==> config.mk <==
export PLATFORM = ihp-sg13g2
export DESIGN_NAME = rs_encoder_flat
export DESIGN_NICKNAME = d
export VERILOG_FILES = /design/src/rtl/rs_encoder_pkg.sv /design/src/rtl/rs_encoder_if.sv /design/src/rtl/rs_encoder_gf256mul.sv /design/src/rtl/rs_encoder.sv /design/src/flat_wrapper.sv
export SDC_FILE = /design/constraint.sdc
export NUM_CORES = 1
export LEC_CHECK = 0
export BUFFER_PORTS_ARGS = -buffer_cell sg13g2_buf_2
export CORE_MARGIN = 35
export CORE_UTILIZATION = 55
export DETAILED_ROUTE_END_ITERATION = 6
export PLACE_DENSITY = 0.73
export RECOVER_POWER = 50
export SETUP_SLACK_MARGIN = 0.4
export SYNTH_ARGS = -nofsm -noshare
export SYNTH_HDL_FRONTEND = slang
export SYNTH_HIERARCHICAL = 1
export SYNTH_SLANG_ARGS = --single-unit
==> constraint.sdc <==
create_clock -name clk -period 3.3 [get_ports clk]
set_clock_uncertainty 0.15 [all_clocks]
set_input_delay 0.66 -clock clk [delete_from_list [all_inputs] [get_ports clk]]
set_output_delay 0.66 -clock clk [all_outputs]
set_load 0.01 [all_outputs]
==> src/rtl/rs_encoder_pkg.sv <==
// rtl/rs_encoder_pkg.sv - RS(255,247) encoder constants, generator coefficients and state type
package rs_encoder_pkg;

    localparam int N    = 255;
    localparam int K    = 247;
    localparam int NPAR = N - K;

    localparam logic [8:0] PRIM_POLY = 9'h11D;

    // g(x) = prod_{i=1..8} (x + alpha^i), non-leading coefficients
    localparam logic [7:0] G0 = 8'h25;
    localparam logic [7:0] G1 = 8'hE0;
    localparam logic [7:0] G2 = 8'h08;
    localparam logic [7:0] G3 = 8'hAC;
    localparam logic [7:0] G4 = 8'h47;
    localparam logic [7:0] G5 = 8'hB2;
    localparam logic [7:0] G6 = 8'h2C;
    localparam logic [7:0] G7 = 8'hE3;

    localparam logic [NPAR-1:0][7:0] GEN_COEFS = {G7, G6, G5, G4, G3, G2, G1, G0};

    typedef enum logic [1:0] {
        ST_IDLE,
        ST_DATA,
        ST_PARITY
    } enc_state_e;

endpackage

==> src/rtl/rs_encoder_if.sv <==
// rtl/rs_encoder_if.sv - message-in / codeword-out handshake bundle for rs_encoder
interface rs_encoder_if;

    logic       start;
    logic       din_valid;
    logic [7:0] din;
    logic       din_ready;
    logic       dout_valid;
    logic [7:0] dout;
    logic       dout_sop;
    logic       dout_eop;
    logic       busy;

    modport slave (
        input  start, din_valid, din,
        output din_ready, dout_valid, dout, dout_sop, dout_eop, busy
    );

    modport master (
        output start, din_valid, din,
        input  din_ready, dout_valid, dout, dout_sop, dout_eop, busy
    );

endinterface

==> src/rtl/rs_encoder_gf256mul.sv <==
// rtl/rs_encoder_gf256mul.sv - combinational GF(2^8) multiplier over the package primitive polynomial
module gf256mul
    import rs_encoder_pkg::*;
(
    input  logic [7:0] a_i,
    input  logic [7:0] b_i,
    output logic [7:0] p_o
);

    logic [7:0] acc;
    logic [7:0] sh;

    // Shift-and-add: sh walks a_i * x^i, reduced modulo the primitive polynomial.
    always_comb begin
        acc = 8'h00;
        sh  = a_i;
        for (int i = 0; i < 8; i++) begin
            if (b_i[i]) begin
                acc = acc ^ sh;
            end
            sh = {sh[6:0], 1'b0} ^ ({8{sh[7]}} & PRIM_POLY[7:0]);
        end
        p_o = acc;
    end

endmodule

==> src/rtl/rs_encoder.sv <==
// rtl/rs_encoder.sv - systematic RS(255,247) encoder, LFSR parity with streamed codeword output
module rs_encoder
    import rs_encoder_pkg::*;
(
    input  logic         clk,
    input  logic         rst_n,
    rs_encoder_if.slave  bus
);

    localparam logic [7:0] LAST_MSG = 8'(K - 1);
    localparam logic [2:0] LAST_PAR = 3'(NPAR - 1);

    enc_state_e                 state_q;
    logic [NPAR-1:0][7:0]       r_q;
    logic [7:0]                 cnt_q;
    logic [2:0]                 par_cnt_q;
    logic                       din_ready_q;
    logic                       dout_valid_q;
    logic [7:0]                 dout_q;
    logic                       sop_q;
    logic                       eop_q;
    logic                       busy_q;

    logic [7:0]                 fb;
    logic [7:0]                 prod [NPAR];

    assign fb = bus.din ^ r_q[NPAR-1];

    for (genvar gi = 0; gi < NPAR; gi++) begin : g_mul
        gf256mul u_mul (
            .a_i (fb),
            .b_i (GEN_COEFS[gi]),
            .p_o (prod[gi])
        );
    end

    always_ff @(posedge clk or negedge rst_n) begin
        if (!rst_n) begin
            state_q      <= ST_IDLE;
            r_q          <= '0;
            cnt_q        <= 8'h00;
            par_cnt_q    <= 3'd0;
            din_ready_q  <= 1'b0;
            dout_valid_q <= 1'b0;
            dout_q       <= 8'h00;
            sop_q        <= 1'b0;
            eop_q        <= 1'b0;
            busy_q       <= 1'b0;
        end else begin
            dout_valid_q <= 1'b0;
            sop_q        <= 1'b0;
            eop_q        <= 1'b0;
            // start overrides everything, including a byte offered in the same cycle
            if (bus.start) begin
                state_q     <= ST_DATA;
                r_q         <= '0;
                cnt_q       <= 8'h00;
                par_cnt_q   <= 3'd0;
                din_ready_q <= 1'b1;
                busy_q      <= 1'b1;
            end else begin
                case (state_q)
                    ST_IDLE: begin
                        din_ready_q <= 1'b0;
                        busy_q      <= 1'b0;
                    end
                    ST_DATA: begin
                        if (bus.din_valid && din_ready_q) begin
                            dout_q       <= bus.din;
                            dout_valid_q <= 1'b1;
                            sop_q        <= (cnt_q == 8'h00);
                            r_q[0]       <= prod[0];
                            for (int i = 1; i < NPAR; i++) begin
                                r_q[i] <= r_q[i-1] ^ prod[i];
                            end
                            if (cnt_q == LAST_MSG) begin
                                state_q     <= ST_PARITY;
                                din_ready_q <= 1'b0;
                                par_cnt_q   <= 3'd0;
                            end else begin
                                cnt_q <= cnt_q + 8'd1;
                            end
                        end
                    end
                    ST_PARITY: begin
                        dout_q       <= r_q[NPAR-1];
                        dout_valid_q <= 1'b1;
                        r_q          <= {r_q[NPAR-2:0], 8'h00};
                        if (par_cnt_q == LAST_PAR) begin
                            eop_q   <= 1'b1;
                            state_q <= ST_IDLE;
                        end else begin
                            par_cnt_q <= par_cnt_q + 3'd1;
                        end
                    end
                    default: begin
                        state_q <= ST_IDLE;
                    end
                endcase
            end
        end
    end

    assign bus.din_ready  = din_ready_q;
    assign bus.dout_valid = dout_valid_q;
    assign bus.dout       = dout_q;
    assign bus.dout_sop   = sop_q;
    assign bus.dout_eop   = eop_q;
    assign bus.busy       = busy_q;

endmodule

==> src/flat_wrapper.sv <==
// flat-port wrapper written by rule: the top's interface ports become plain ports
module rs_encoder_flat import rs_encoder_pkg::*;
  (clk, rst_n, bus_start, bus_din_valid, bus_din, bus_din_ready, bus_dout_valid, bus_dout, bus_dout_sop, bus_dout_eop, bus_busy);
  rs_encoder_if bus_i ();
  input  logic clk;
  input  logic rst_n;
  input wire logic [$bits(bus_i.start)-1:0] bus_start;
  input wire logic [$bits(bus_i.din_valid)-1:0] bus_din_valid;
  input wire logic [$bits(bus_i.din)-1:0] bus_din;
  output wire logic [$bits(bus_i.din_ready)-1:0] bus_din_ready;
  output wire logic [$bits(bus_i.dout_valid)-1:0] bus_dout_valid;
  output wire logic [$bits(bus_i.dout)-1:0] bus_dout;
  output wire logic [$bits(bus_i.dout_sop)-1:0] bus_dout_sop;
  output wire logic [$bits(bus_i.dout_eop)-1:0] bus_dout_eop;
  output wire logic [$bits(bus_i.busy)-1:0] bus_busy;
  assign bus_i.start = bus_start;
  assign bus_i.din_valid = bus_din_valid;
  assign bus_i.din = bus_din;
  assign bus_din_ready = bus_i.din_ready;
  assign bus_dout_valid = bus_i.dout_valid;
  assign bus_dout = bus_i.dout;
  assign bus_dout_sop = bus_i.dout_sop;
  assign bus_dout_eop = bus_i.dout_eop;
  assign bus_busy = bus_i.busy;
  rs_encoder u_core (.clk(clk), .rst_n(rst_n), .bus(bus_i));
endmodule
==> results.py, run 1 <==
metrics = {
    "sta": {
        "period_share_pct": 81.2,
        "rsz0062_at_grt": "false",
        "finalSetupTns_ns": 0,
        "hold_viol": 0,
        "slew-limit-headroom_pct": 79.5,
        "period_needed_ns": 2.68,
        "drv_fanout": 1,
        "fmax_ghz": 0.373,
        "final_max_slew_viol_count": 0,
        "setup_viol": 0,
        "worst_pin_slew_ns": 0.515,
    },
    "worst_setup_path": {
        "critPathBufInv": 2,
        "critPathTopFamily": "XOR/XNOR gates",
        "required_ns": 3.32,
        "worst_ep_arrival_time_ns": 2.70,
        "cp_slowest_cell": "xor2_1",
        "start_kind": "input port",
        "critPathMaxStageDelay_ns": 0.35,
        "critical_path.max_fanout": 8,
        "crit_path_end_kind": "register",
        "path_class": "in2reg",
        "path_cells": "buf_2, xor2_1, buf_2, xnor2_1, xor2_1, nand2_1, xnor2_1, xnor2_1, xor2_1, nor2b_1, o21ai_1, a21oi_1",
    },
    "die": {
        "die_area_um2": 81900,
        "fp.dieH_um": 286,
        "core.rowCount": 56,
        "io_pins": 25,
        "coreArea_um2": 45700,
        "start_util_pct": 56.2,
        "taps": 0,
        "dieWidth_um": 286,
    },
    "clock_tree": {
        "cts_setup_buffers": 0,
        "tritoncts": "built",
        "cts-root-buf": "buf_8",
        "holdBufCountCts": 0,
        "clkTransAtPathRegs_ns": 0.03,
        "cts_max_path_buffers": 2,
        "cts.sinks": 90,
        "cts_resized": 0,
        "insertion_delay_ns": 0.30,
        "htreeDepth": 4,
        "cts_buffers": 17,
    },
    "synthesis": {
        "netlist_area_um2": 25700,
        "synth_area_leaders": "xnor2_1 27%, dfrbpq_1 17%, nand2_1 12%",
        "ys_seq_area_share_pct": 17.2,
        "synthDistinctLibCells": 39,
        "avgSynthCellArea_um2": 12.5,
        "synthCells": 2061,
        "synth_top_area_share_pct": 26.5,
        "ys.flop_type": "dfrbpq_1",
        "yosysWarnings": 12,
        "ys_seq_elements": 90,
        "synth_area_leader_cell": "xnor2_1",
    },
    "power_and_ir_drop": {
        "power_mw": 12.6,
        "switching_share_pct": 43.9,
        "pwr_density_cell_nw_per_um2": 439,
        "internal-power_mw": 7.05,
        "power_frac_clock_pct": 8.6,
        "p_seq_share_pct": 15.7,
        "p_leak_nw": 1180,
        "peakVddDrop_mv": 11.2,
        "comb_power_share_pct": 75.8,
        "p_sw_mw": 5.51,
    },
    "finish": {
        "antenna_cells": 0,
        "fin_nets": 2488,
        "fin_cells": 2480,
        "drive_gt1_share_pct": 2.82,
        "final_cell_mix": "470 x xnor2_1, 419 x nand2_1, 196 x tielo, 179 x buf_1, 155 x xor2_1",
        "area.growth.synth_to_final_pct": 11.3,
        "final_common_cell": "xnor2_1",
    },
    "placement": {
        "dp.cells": 2457,
        "port_buffers": 24,
        "routabilityCongestion": 0.492,
        "dp.final_hpwl_mm": 40.7,
    },
    "global_routing": {
        "overflow": 0,
        "antenna_found_initial": 0,
        "first_global_vias": 12995,
        "grt_first_pass_wirelength_mm": 81.8,
        "grtUsageTotal_pct": 8.11,
        "grt_max_degree": 17,
    },
    "route": {
        "vias_per_cell": 5.43,
        "first_pass_iters": 5,
        "drc": 0,
        "final_antenna_net_count": 0,
        "drt-initial-drc-count": 703,
        "num_vias": 13459,
        "detail_route.wl_per_cell_um": 20.7,
        "wirelength_mm": 51.3,
    },
    "job": {
        "cap_violations": 0,
    },
    "outcome": {
        "violations": "fanout limit",
        "status": "finished with violations",
    },
    "min_path": {
        "hold_class": "reg2reg",
    },
}
cell families (layout without fill, tap and decap cells):
kind of cell	after synthesis	in the layout	synth area share, %
compound gates	325	325	12.4
xor+xnor	625	625	35.3
buf+inv	185	282	8.24
flops	90	90	17.2
mux	9	9	0.635
other cells	2	324	0.0565
simple gates	825	825	26.2
power by group through the flow:
stage	logic, mW	registers (mW)	clock network (mW)
global placement	9.07	1.97	0
finish	9.52	1.97	1.08
CTS	9.33	1.97	1.09
global route	10.4	1.99	1.13
floorplan	7.86	1.93	0
detailed placement	9.28	1.98	0
final timing paths:
check	start	to	slack (ns)	cells after the start
max in group asynchronous	rst_n	u_core/r_q[26]	1.65	4
setup / recovery	bus_din[5]	u_core/r_q[8]	0.62	12
hold / removal	u_core/bus.dout[5]	u_core/bus.dout[5]	0.15	2
setup reg to reg	u_core/r_q[61]	u_core/r_q[8]	0.83	11
min in group asynchronous	rst_n	u_core/bus.dout[3]	0.48	1
hold reg to reg	u_core/bus.dout[5]	u_core/bus.dout[5]	0.15	2
cell usage after synthesis, types with 2 or more instances:
cell      instances
a21o_1           11
a21oi_1          89
a22oi_1         104
and2_1           57
buf_1            65
buf_16            8
buf_2            31
buf_4            18
buf_8            22
dfrbpq_1         90
inv_1            41
mux2_1            9
nand2_1         418
nand2_2           8
nand2b_1         34
nand3_1          36
nand3b_1          9
nand4_1          12
nor2_1           69
nor2b_1         137
nor2b_2           2
nor3_1           14
nor4_1            4
nor4_2            2
o21ai_1         119
or2_1            16
xnor2_1         470
xor2_1          155
tightest hold or removal path, stage by stage, from the launching register on:
cell      delay [ns]
dfrbpq_1        0.17
inv_1           0.03
a22oi_1         0.05
flip-flops by register name, indices dropped and copies added, names as in the netlist:
register and flops:
u_core/bus.dout_eop 1, u_core/state_q 2, u_core/bus.busy 1, u_core/cnt_q 8, u_core/r_q 64, u_core/bus.dout 8, u_core/par_cnt_q 3, u_core/bus.din_ready 1
u_core/bus.dout_valid 1, u_core/bus.dout_sop 1
routing by layer:
metal	track usage (%)	wire, µm
Metal2	21.0	27800
Metal3	12.2	21100
Metal4	0.0782	2430
Metal5	0	0
stage by stage:
| step | worst slack, ns | area [µm²] | hold slack (ns) | util (%) |
|---|---|---|---|---|
| after floorplan | -0.218 | 28000 | 0.147 | - |
| after global placement | 0.327 | 27900 | 0.136 | 61.0 |
| after detailed placement | 0.318 | 27900 | 0.139 | 61.0 |
| after CTS | 0.613 | 28700 | 0.147 | 62.7 |
| after global routing | 0.445 | 28600 | 0.156 | 62.6 |
| final | 0.621 | 28600 | 0.146 | 62.6 |
final cells by class:
type                       instances  area (µm²)
clock buffer                      17         749
sequential                        90        4410
tie                              324        2350
inverter                          41         223
clock inverter                     6        32.7
timing repair buffer             218        1710
multi-input combinational       1784       19100
fill                            2601       17100
(Power assumes the default switching activity.)
==> run 2, diff against run 1 <==
--- a/config.mk
+++ b/config.mk
@@ -9,7 +9,7 @@
 export CORE_MARGIN = 35
 export CORE_UTILIZATION = 55
 export DETAILED_ROUTE_END_ITERATION = 6
-export PLACE_DENSITY = 0.73
+export PLACE_DENSITY = 0.7
 export RECOVER_POWER = 50
 export SETUP_SLACK_MARGIN = 0.4
 export SYNTH_ARGS = -nofsm -noshare
==> constraint.sdc (replaced) <==
create_clock -name clk -period 2.7 [get_ports clk]
set_clock_uncertainty 0.15 [all_clocks]
set_input_delay 0.54 -clock clk [delete_from_list [all_inputs] [get_ports clk]]
set_output_delay 0.54 -clock clk [all_outputs]
set_load 0.01 [all_outputs]
==> run 2 against run 1 <==
The flow still finishes with violations (fanout limit); count of clock-buffer cells in the layout unchanged; sequential power increased by 23%; design area increased by 3.2%; setup slack got worse by 0.18 ns; global-route usage about the same; critical path depth increased by 2; combinational power increased by 26%; non-clock buffer count increased by 72; utilization increased by 2.0 points; via count increased by 1.3%; flip-flop and latch count unchanged; largest cell class unchanged; highest routed layer unchanged.
==> results.py, run 2 (synthesis results as in run 1) <==
metrics = {
    "outcome": {
        "status": "finished with violations",
        "violations": "fanout limit",
    },
    "finish": {
        "antenna_cells": 0,
        "largest_register_ffs": 64,
        "num-fill-cells": 2577,
        "drive_gt1_share_pct": 4.74,
        "final_common_cell": "xnor2_1",
        "fin_nets": 2560,
        "largest_register": "u_core/r_q",
        "area.growth.synth_to_final_pct": 14.8,
        "final_cell_mix": "470 x xnor2_1, 414 x nand2_1, 209 x buf_1, 196 x tielo, 155 x xor2_1",
        "design_area_um2": 29500,
    },
    "clock_tree": {
        "insertion_delay_ns": 0.30,
        "htreeDepth": 4,
        "cts.sinks": 90,
        "cts_buffers": 17,
        "clkTransAtPathRegs_ns": 0.03,
        "tritoncts": "built",
        "cts_max_path_buffers": 2,
        "cts-root-buf": "buf_8",
    },
    "worst_setup_path": {
        "critical_path.max_fanout": 8,
        "start_kind": "input port",
        "path_class": "in2reg",
        "worst_ep_arrival_time_ns": 2.27,
        "required_ns": 2.71,
        "crit_path_end_kind": "register",
    },
    "sta": {
        "period_share_pct": 83.6,
        "hold_viol": 0,
        "final_max_slew_viol_count": 0,
        "setup_viol": 0,
        "period_needed_ns": 2.26,
        "rsz0062_at_grt": "true",
        "worst_pin_slew_ns": 0.372,
        "slew-limit-headroom_pct": 85.2,
        "fmax_ghz": 0.443,
        "drv_fanout": 1,
    },
    "die": {
        "start_util_pct": 56.2,
        "coreArea_um2": 45700,
        "dieWidth_um": 286,
        "io_pins": 25,
        "die_area_um2": 81900,
        "core.rowCount": 56,
        "fp.dieH_um": 286,
        "taps": 0,
    },
    "global_routing": {
        "grtUsageTotal_pct": 8.12,
        "first_global_vias": 13160,
        "grt_max_degree": 17,
        "antenna_found_initial": 0,
        "overflow": 0,
        "grt_first_pass_wirelength_mm": 82.2,
    },
    "placement": {
        "port_buffers": 24,
        "routabilityCongestion": 0.494,
        "dpl-instance-area_um2": 28400,
        "dp.final_hpwl_mm": 40.7,
    },
    "route": {
        "first_pass_iters": 5,
        "wl_metal2_mm": 28.3,
        "wl_metal4_mm": 2.50,
        "drt-initial-drc-count": 756,
        "final_antenna_net_count": 0,
        "vias_per_cell": 5.34,
        "num_vias": 13634,
        "highest_layer": "Metal4",
        "detail_route.wl_per_cell_um": 20.2,
        "wl_metal3_mm": 20.9,
        "wirelength_mm": 51.6,
        "drc": 0,
    },
    "power_and_ir_drop": {
        "pwr_density_cell_nw_per_um2": 531,
        "p_leak_nw": 1140,
        "power_mw": 15.7,
        "peakVddDrop_mv": 12.9,
    },
    "job": {
        "cap_violations": 0,
    },
    "min_path": {
        "hold_class": "reg2reg",
    },
}
[run 2: cell types whose count changed in the layout (fill, tap and decap cells not counted), moves of 2 or more]
cell,delta
nor2b_2,+2
nand2_2,+5
buf_16,+3
buf_2,+25
nor2b_1,-2
nand2_1,-5
buf_4,+5
buf_8,+9
buf_1,+30
[run 2: per-layer routing]
metal | global-route usage (%) | vias up
Metal3 | 12.2 | 360
Metal1 | - | 7324
Metal2 | 20.8 | 5950
Metal5 | 0 | -
Metal4 | 0.370 | 0
[run 2: report_power, final]
part           switching, mW  internal [mW]
Combinational           6.12           5.85
Clock                  0.413          0.892
Sequential             0.176           2.24
[run 2: final cells by class]
type	instances	area, µm²	share of cell area (%)
Multi-Input combinational cell	1784	19200	65.0
Clock inverter	6	32.7	0.111
Sequential cell	90	4410	14.9
Clock buffer	17	749	2.54
Tie cell	324	2350	7.96
Timing Repair Buffer	290	2570	8.71
Inverter	41	223	0.756
[run 2: critical path, cell delays in order]
cell and delay, ns:
buf_16 0.05, xor2_1 0.16, buf_8 0.14, buf_16 0.08
buf_16 0.06, xnor2_1 0.16, xor2_1 0.24, nand2_1 0.10
xnor2_1 0.11, xnor2_1 0.12, xor2_1 0.19, nor2b_2 0.16
o21ai_1 0.07, a21oi_1 0.08
[run 2: repair_timing]
| action | 4_1_cts | 5_1_grt |
|---|---|---|
| resized for setup | 0 | 23 |
| hold buffers | 0 | 0 |
| endpoints found under the setup margin | 0 | 40 |
| setup buffers | 0 | 31 |
[run 2: final timing paths]
kind	startpoint	to	slack (ns)	depth (start not counted)
max	bus_din[6]	u_core/r_q[56]	0.44	14
min	u_core/bus.dout[2]	u_core/bus.dout[2]	0.15	2
max reg2reg	u_core/r_q[62]	u_core/r_q[56]	0.50	13
min reg2reg	u_core/bus.dout[2]	u_core/bus.dout[2]	0.15	2
max in group asynchronous	rst_n	u_core/r_q[28]	1.35	3
min in group asynchronous	rst_n	u_core/r_q[59]	0.50	1
[run 2: stage by stage]
step	worst slack, ns	util (%)	instances	hold slack, ns	setup TNS, ns
2_1_floorplan	-0.698	-	2383	0.147	-22.06
3_3_place_gp	0.145	62.0	2498	0.136	0
3_5_place_dp	0.135	62.0	2498	0.139	0
4_1_cts	0.427	63.7	2521	0.148	0
5_1_grt	0.320	64.6	2552	0.164	0
6_report	0.442	64.6	2552	0.149	0
==> run 3, diff against run 2 <==
==> constraint.sdc (replaced) <==
create_clock -name clk -period 2.3 [get_ports clk]
set_clock_uncertainty 0.15 [all_clocks]
set_input_delay 0.46 -clock clk [delete_from_list [all_inputs] [get_ports clk]]
set_output_delay 0.46 -clock clk [all_outputs]
set_load 0.01 [all_outputs]
==> run 3 against run 2 <==
The flow still finishes with violations (fanout limit); worst hold slack lost 0.0053 ns; first-iteration DRC count down 0.53%; global-route usage increased by 0.61 points; clock power grew 18%; sequential power grew 18%; largest cell class unchanged; critical path depth up 2; utilization is 7.1 points higher; via count is 8.7% higher; non-clock buffer count up 226; register-to-register slack worse by 0.26 ns; count of clock-buffer cells in the layout stayed put.
==> results.py, run 3 (synthesis results as in run 1) <==
metrics = {
    "outcome": {
        "status": "finished with violations",
        "violations": "fanout limit",
    },
    "route": {
        "wl_metal4_mm": 3.67,
        "final_antenna_net_count": 0,
        "num_vias": 14816,
        "drc": 0,
        "wirelength_mm": 57.1,
        "first_pass_iters": 5,
        "drt-initial-drc-count": 752,
        "wl_metal2_mm": 31.6,
        "detail_route.wl_per_cell_um": 20.6,
        "wl_metal3_mm": 21.9,
        "vias_per_cell": 5.33,
    },
    "power_and_ir_drop": {
        "p_leak_nw": 1010,
        "peakVddDrop_mv": 25.3,
        "pwr_density_cell_nw_per_um2": 661,
    },
    "global_routing": {
        "grt_max_degree": 17,
        "overflow": 0,
        "grt_first_pass_wirelength_mm": 88.0,
        "antenna_found_initial": 0,
        "grtUsageTotal_pct": 8.73,
        "first_global_vias": 14044,
    },
    "sta": {
        "period_share_pct": 90.1,
        "period_needed_ns": 2.07,
        "hold_viol": 0,
        "slew-limit-headroom_pct": 86.7,
        "fmax_ghz": 0.483,
        "rsz0062_at_grt": "true",
        "final_max_slew_viol_count": 0,
        "drv_fanout": 1,
        "setup_viol": 0,
        "worst_pin_slew_ns": 0.333,
    },
    "clock_tree": {
        "clkTransAtPathRegs_ns": 0.03,
        "cts_max_path_buffers": 2,
        "cts-root-buf": "buf_8",
        "cts.sinks": 90,
        "holdBufCountCts": 0,
        "htreeDepth": 4,
        "tritoncts": "built",
        "cts_buffers": 17,
        "insertion_delay_ns": 0.30,
    },
    "worst_setup_path": {
        "required_ns": 2.32,
        "path_class": "in2reg",
        "r2r_end": "u_core/r_q[46]",
        "critPathMostFrequentCell": "xnor2_1",
        "cp.depth": 16,
        "endpoint": "u_core/r_q[46]",
        "crit_start": "bus_din[7]",
        "critical_path.max_fanout": 7,
        "critPathTopFamily": "XOR/XNOR gates",
        "rr_startpoint": "u_core/r_q[63]",
        "cp_slowest_cell": "xor2_1",
        "crit_path_end_kind": "register",
        "worst_ep_arrival_time_ns": 2.09,
        "reg2reg_depth": 15,
        "critPathMaxStageDelay_ns": 0.13,
        "r2r_slack_ns": 0.24,
        "path_cells": "buf_8, xor2_1, buf_8, buf_1, xnor2_1, buf_2, xor2_1, buf_4, nand2_2, xnor2_1, xnor2_1, xnor2_1, buf_2, nor2b_2, o21ai_1, a21oi_1",
        "critPathBufInv": 6,
        "start_kind": "input port",
    },
    "die": {
        "fp.dieH_um": 286,
        "dieWidth_um": 286,
        "core.rowCount": 56,
        "io_pins": 25,
        "start_util_pct": 56.2,
        "die_area_um2": 81900,
        "coreArea_um2": 45700,
        "taps": 0,
    },
    "finish": {
        "multi_input_area_um2": 19400,
        "final-seq-area_um2": 4420,
        "num-fill-cells": 2326,
        "design_area_um2": 32800,
        "antenna_cells": 0,
        "largest_register": "u_core/r_q",
        "final_common_cell": "xnor2_1",
        "largest_register_ffs": 64,
        "area.growth.synth_to_final_pct": 27.4,
        "fin_nets": 2786,
        "fin_cells": 2778,
        "drive_gt1_share_pct": 9.61,
        "final_cell_mix": "470 x xnor2_1, 397 x nand2_1, 347 x buf_1, 196 x tielo, 155 x xor2_1",
    },
    "min_path": {
        "hold_class": "reg2reg",
    },
    "placement": {
        "port_buffers": 24,
        "dpl-instance-area_um2": 29400,
        "dp.cells": 2587,
        "dp.final_hpwl_mm": 42.2,
        "routabilityCongestion": 0.481,
    },
    "job": {
        "cap_violations": 0,
    },
}
==> run 3: worst min-delay path, stage by stage, from the launching register on <==
cell,delay [ns]
dfrbpq_1,0.17
inv_1,0.03
a22oi_1,0.05
==> run 3: worst min-delay path by stage <==
stage | from | end | slack (ns) | cells after the start
2_1_floorplan | u_core/r_q[0] | u_core/r_q[0] | 0.15 | 2
3_3_place_gp | u_core/bus.dout[1] | u_core/bus.dout[1] | 0.13 | 2
3_5_place_dp | u_core/bus.dout[2] | u_core/bus.dout[2] | 0.14 | 2
4_1_cts | u_core/bus.dout[2] | u_core/bus.dout[2] | 0.15 | 2
5_1_grt | bus_start | u_core/bus.dout_eop | 0.15 | 2
6_report | u_core/bus.dout[5] | u_core/bus.dout[5] | 0.14 | 2
==> run 3: layer usage <==
layer | track usage [%] | up-vias | part of all wire (%)
Metal1 | - | 7788 | -
Metal2 | 23.2 | 6483 | 55
Metal3 | 12.5 | 543 | 38
Metal4 | 0.370 | 2 | 6.4
Metal5 | 0 | - | 0.019
==> run 3: stage by stage <==
stage / setup slack, ns / hold WS (ns) / TNS [ns] / power (mW) / utilization (%)
3_5_place_dp: -0.0846 / 0.137 / -1.27 / 17.2 / 64.2
6_report: 0.228 / 0.144 / 0 / 21.7 / 71.6
5_1_grt: 0.0973 / 0.154 / 0 / 23.2 / 71.6
3_3_place_gp: -0.0668 / 0.134 / -0.229 / 16.9 / 64.2
4_1_cts: 0.284 / 0.146 / 0 / 19.9 / 68.8
2_1_floorplan: -1.02 / 0.147 / -40.53 / 14.1 / -
==> run 3: layout make-up <==
cell class	instances	share of cell area, %
clock buffers	17	2.29
clock inverters	6	0.0997
inverters	41	0.681
multi-input cells	1784	59.2
flip-flops and latches	90	13.5
tie cells	324	7.18
repair buffers	516	17.1
==> run 3: report_power, final <==
group / total, mW / switching (mW) / internal, mW
clock network: 1.54 / 0.496 / 1.05
registers: 2.85 / 0.213 / 2.64
logic: 17.3 / 8.20 / 9.06
total: 21.7 / 8.91 / 12.7
==> run 3: what timing repair did <==
action	4_1_cts	5_1_grt
setup endpoints to repair	61	61
setup buffers	107	61
gates cloned	0	0
pin swaps	138	186
endpoints found under the hold margin	0	0
gates resized for setup	88	113
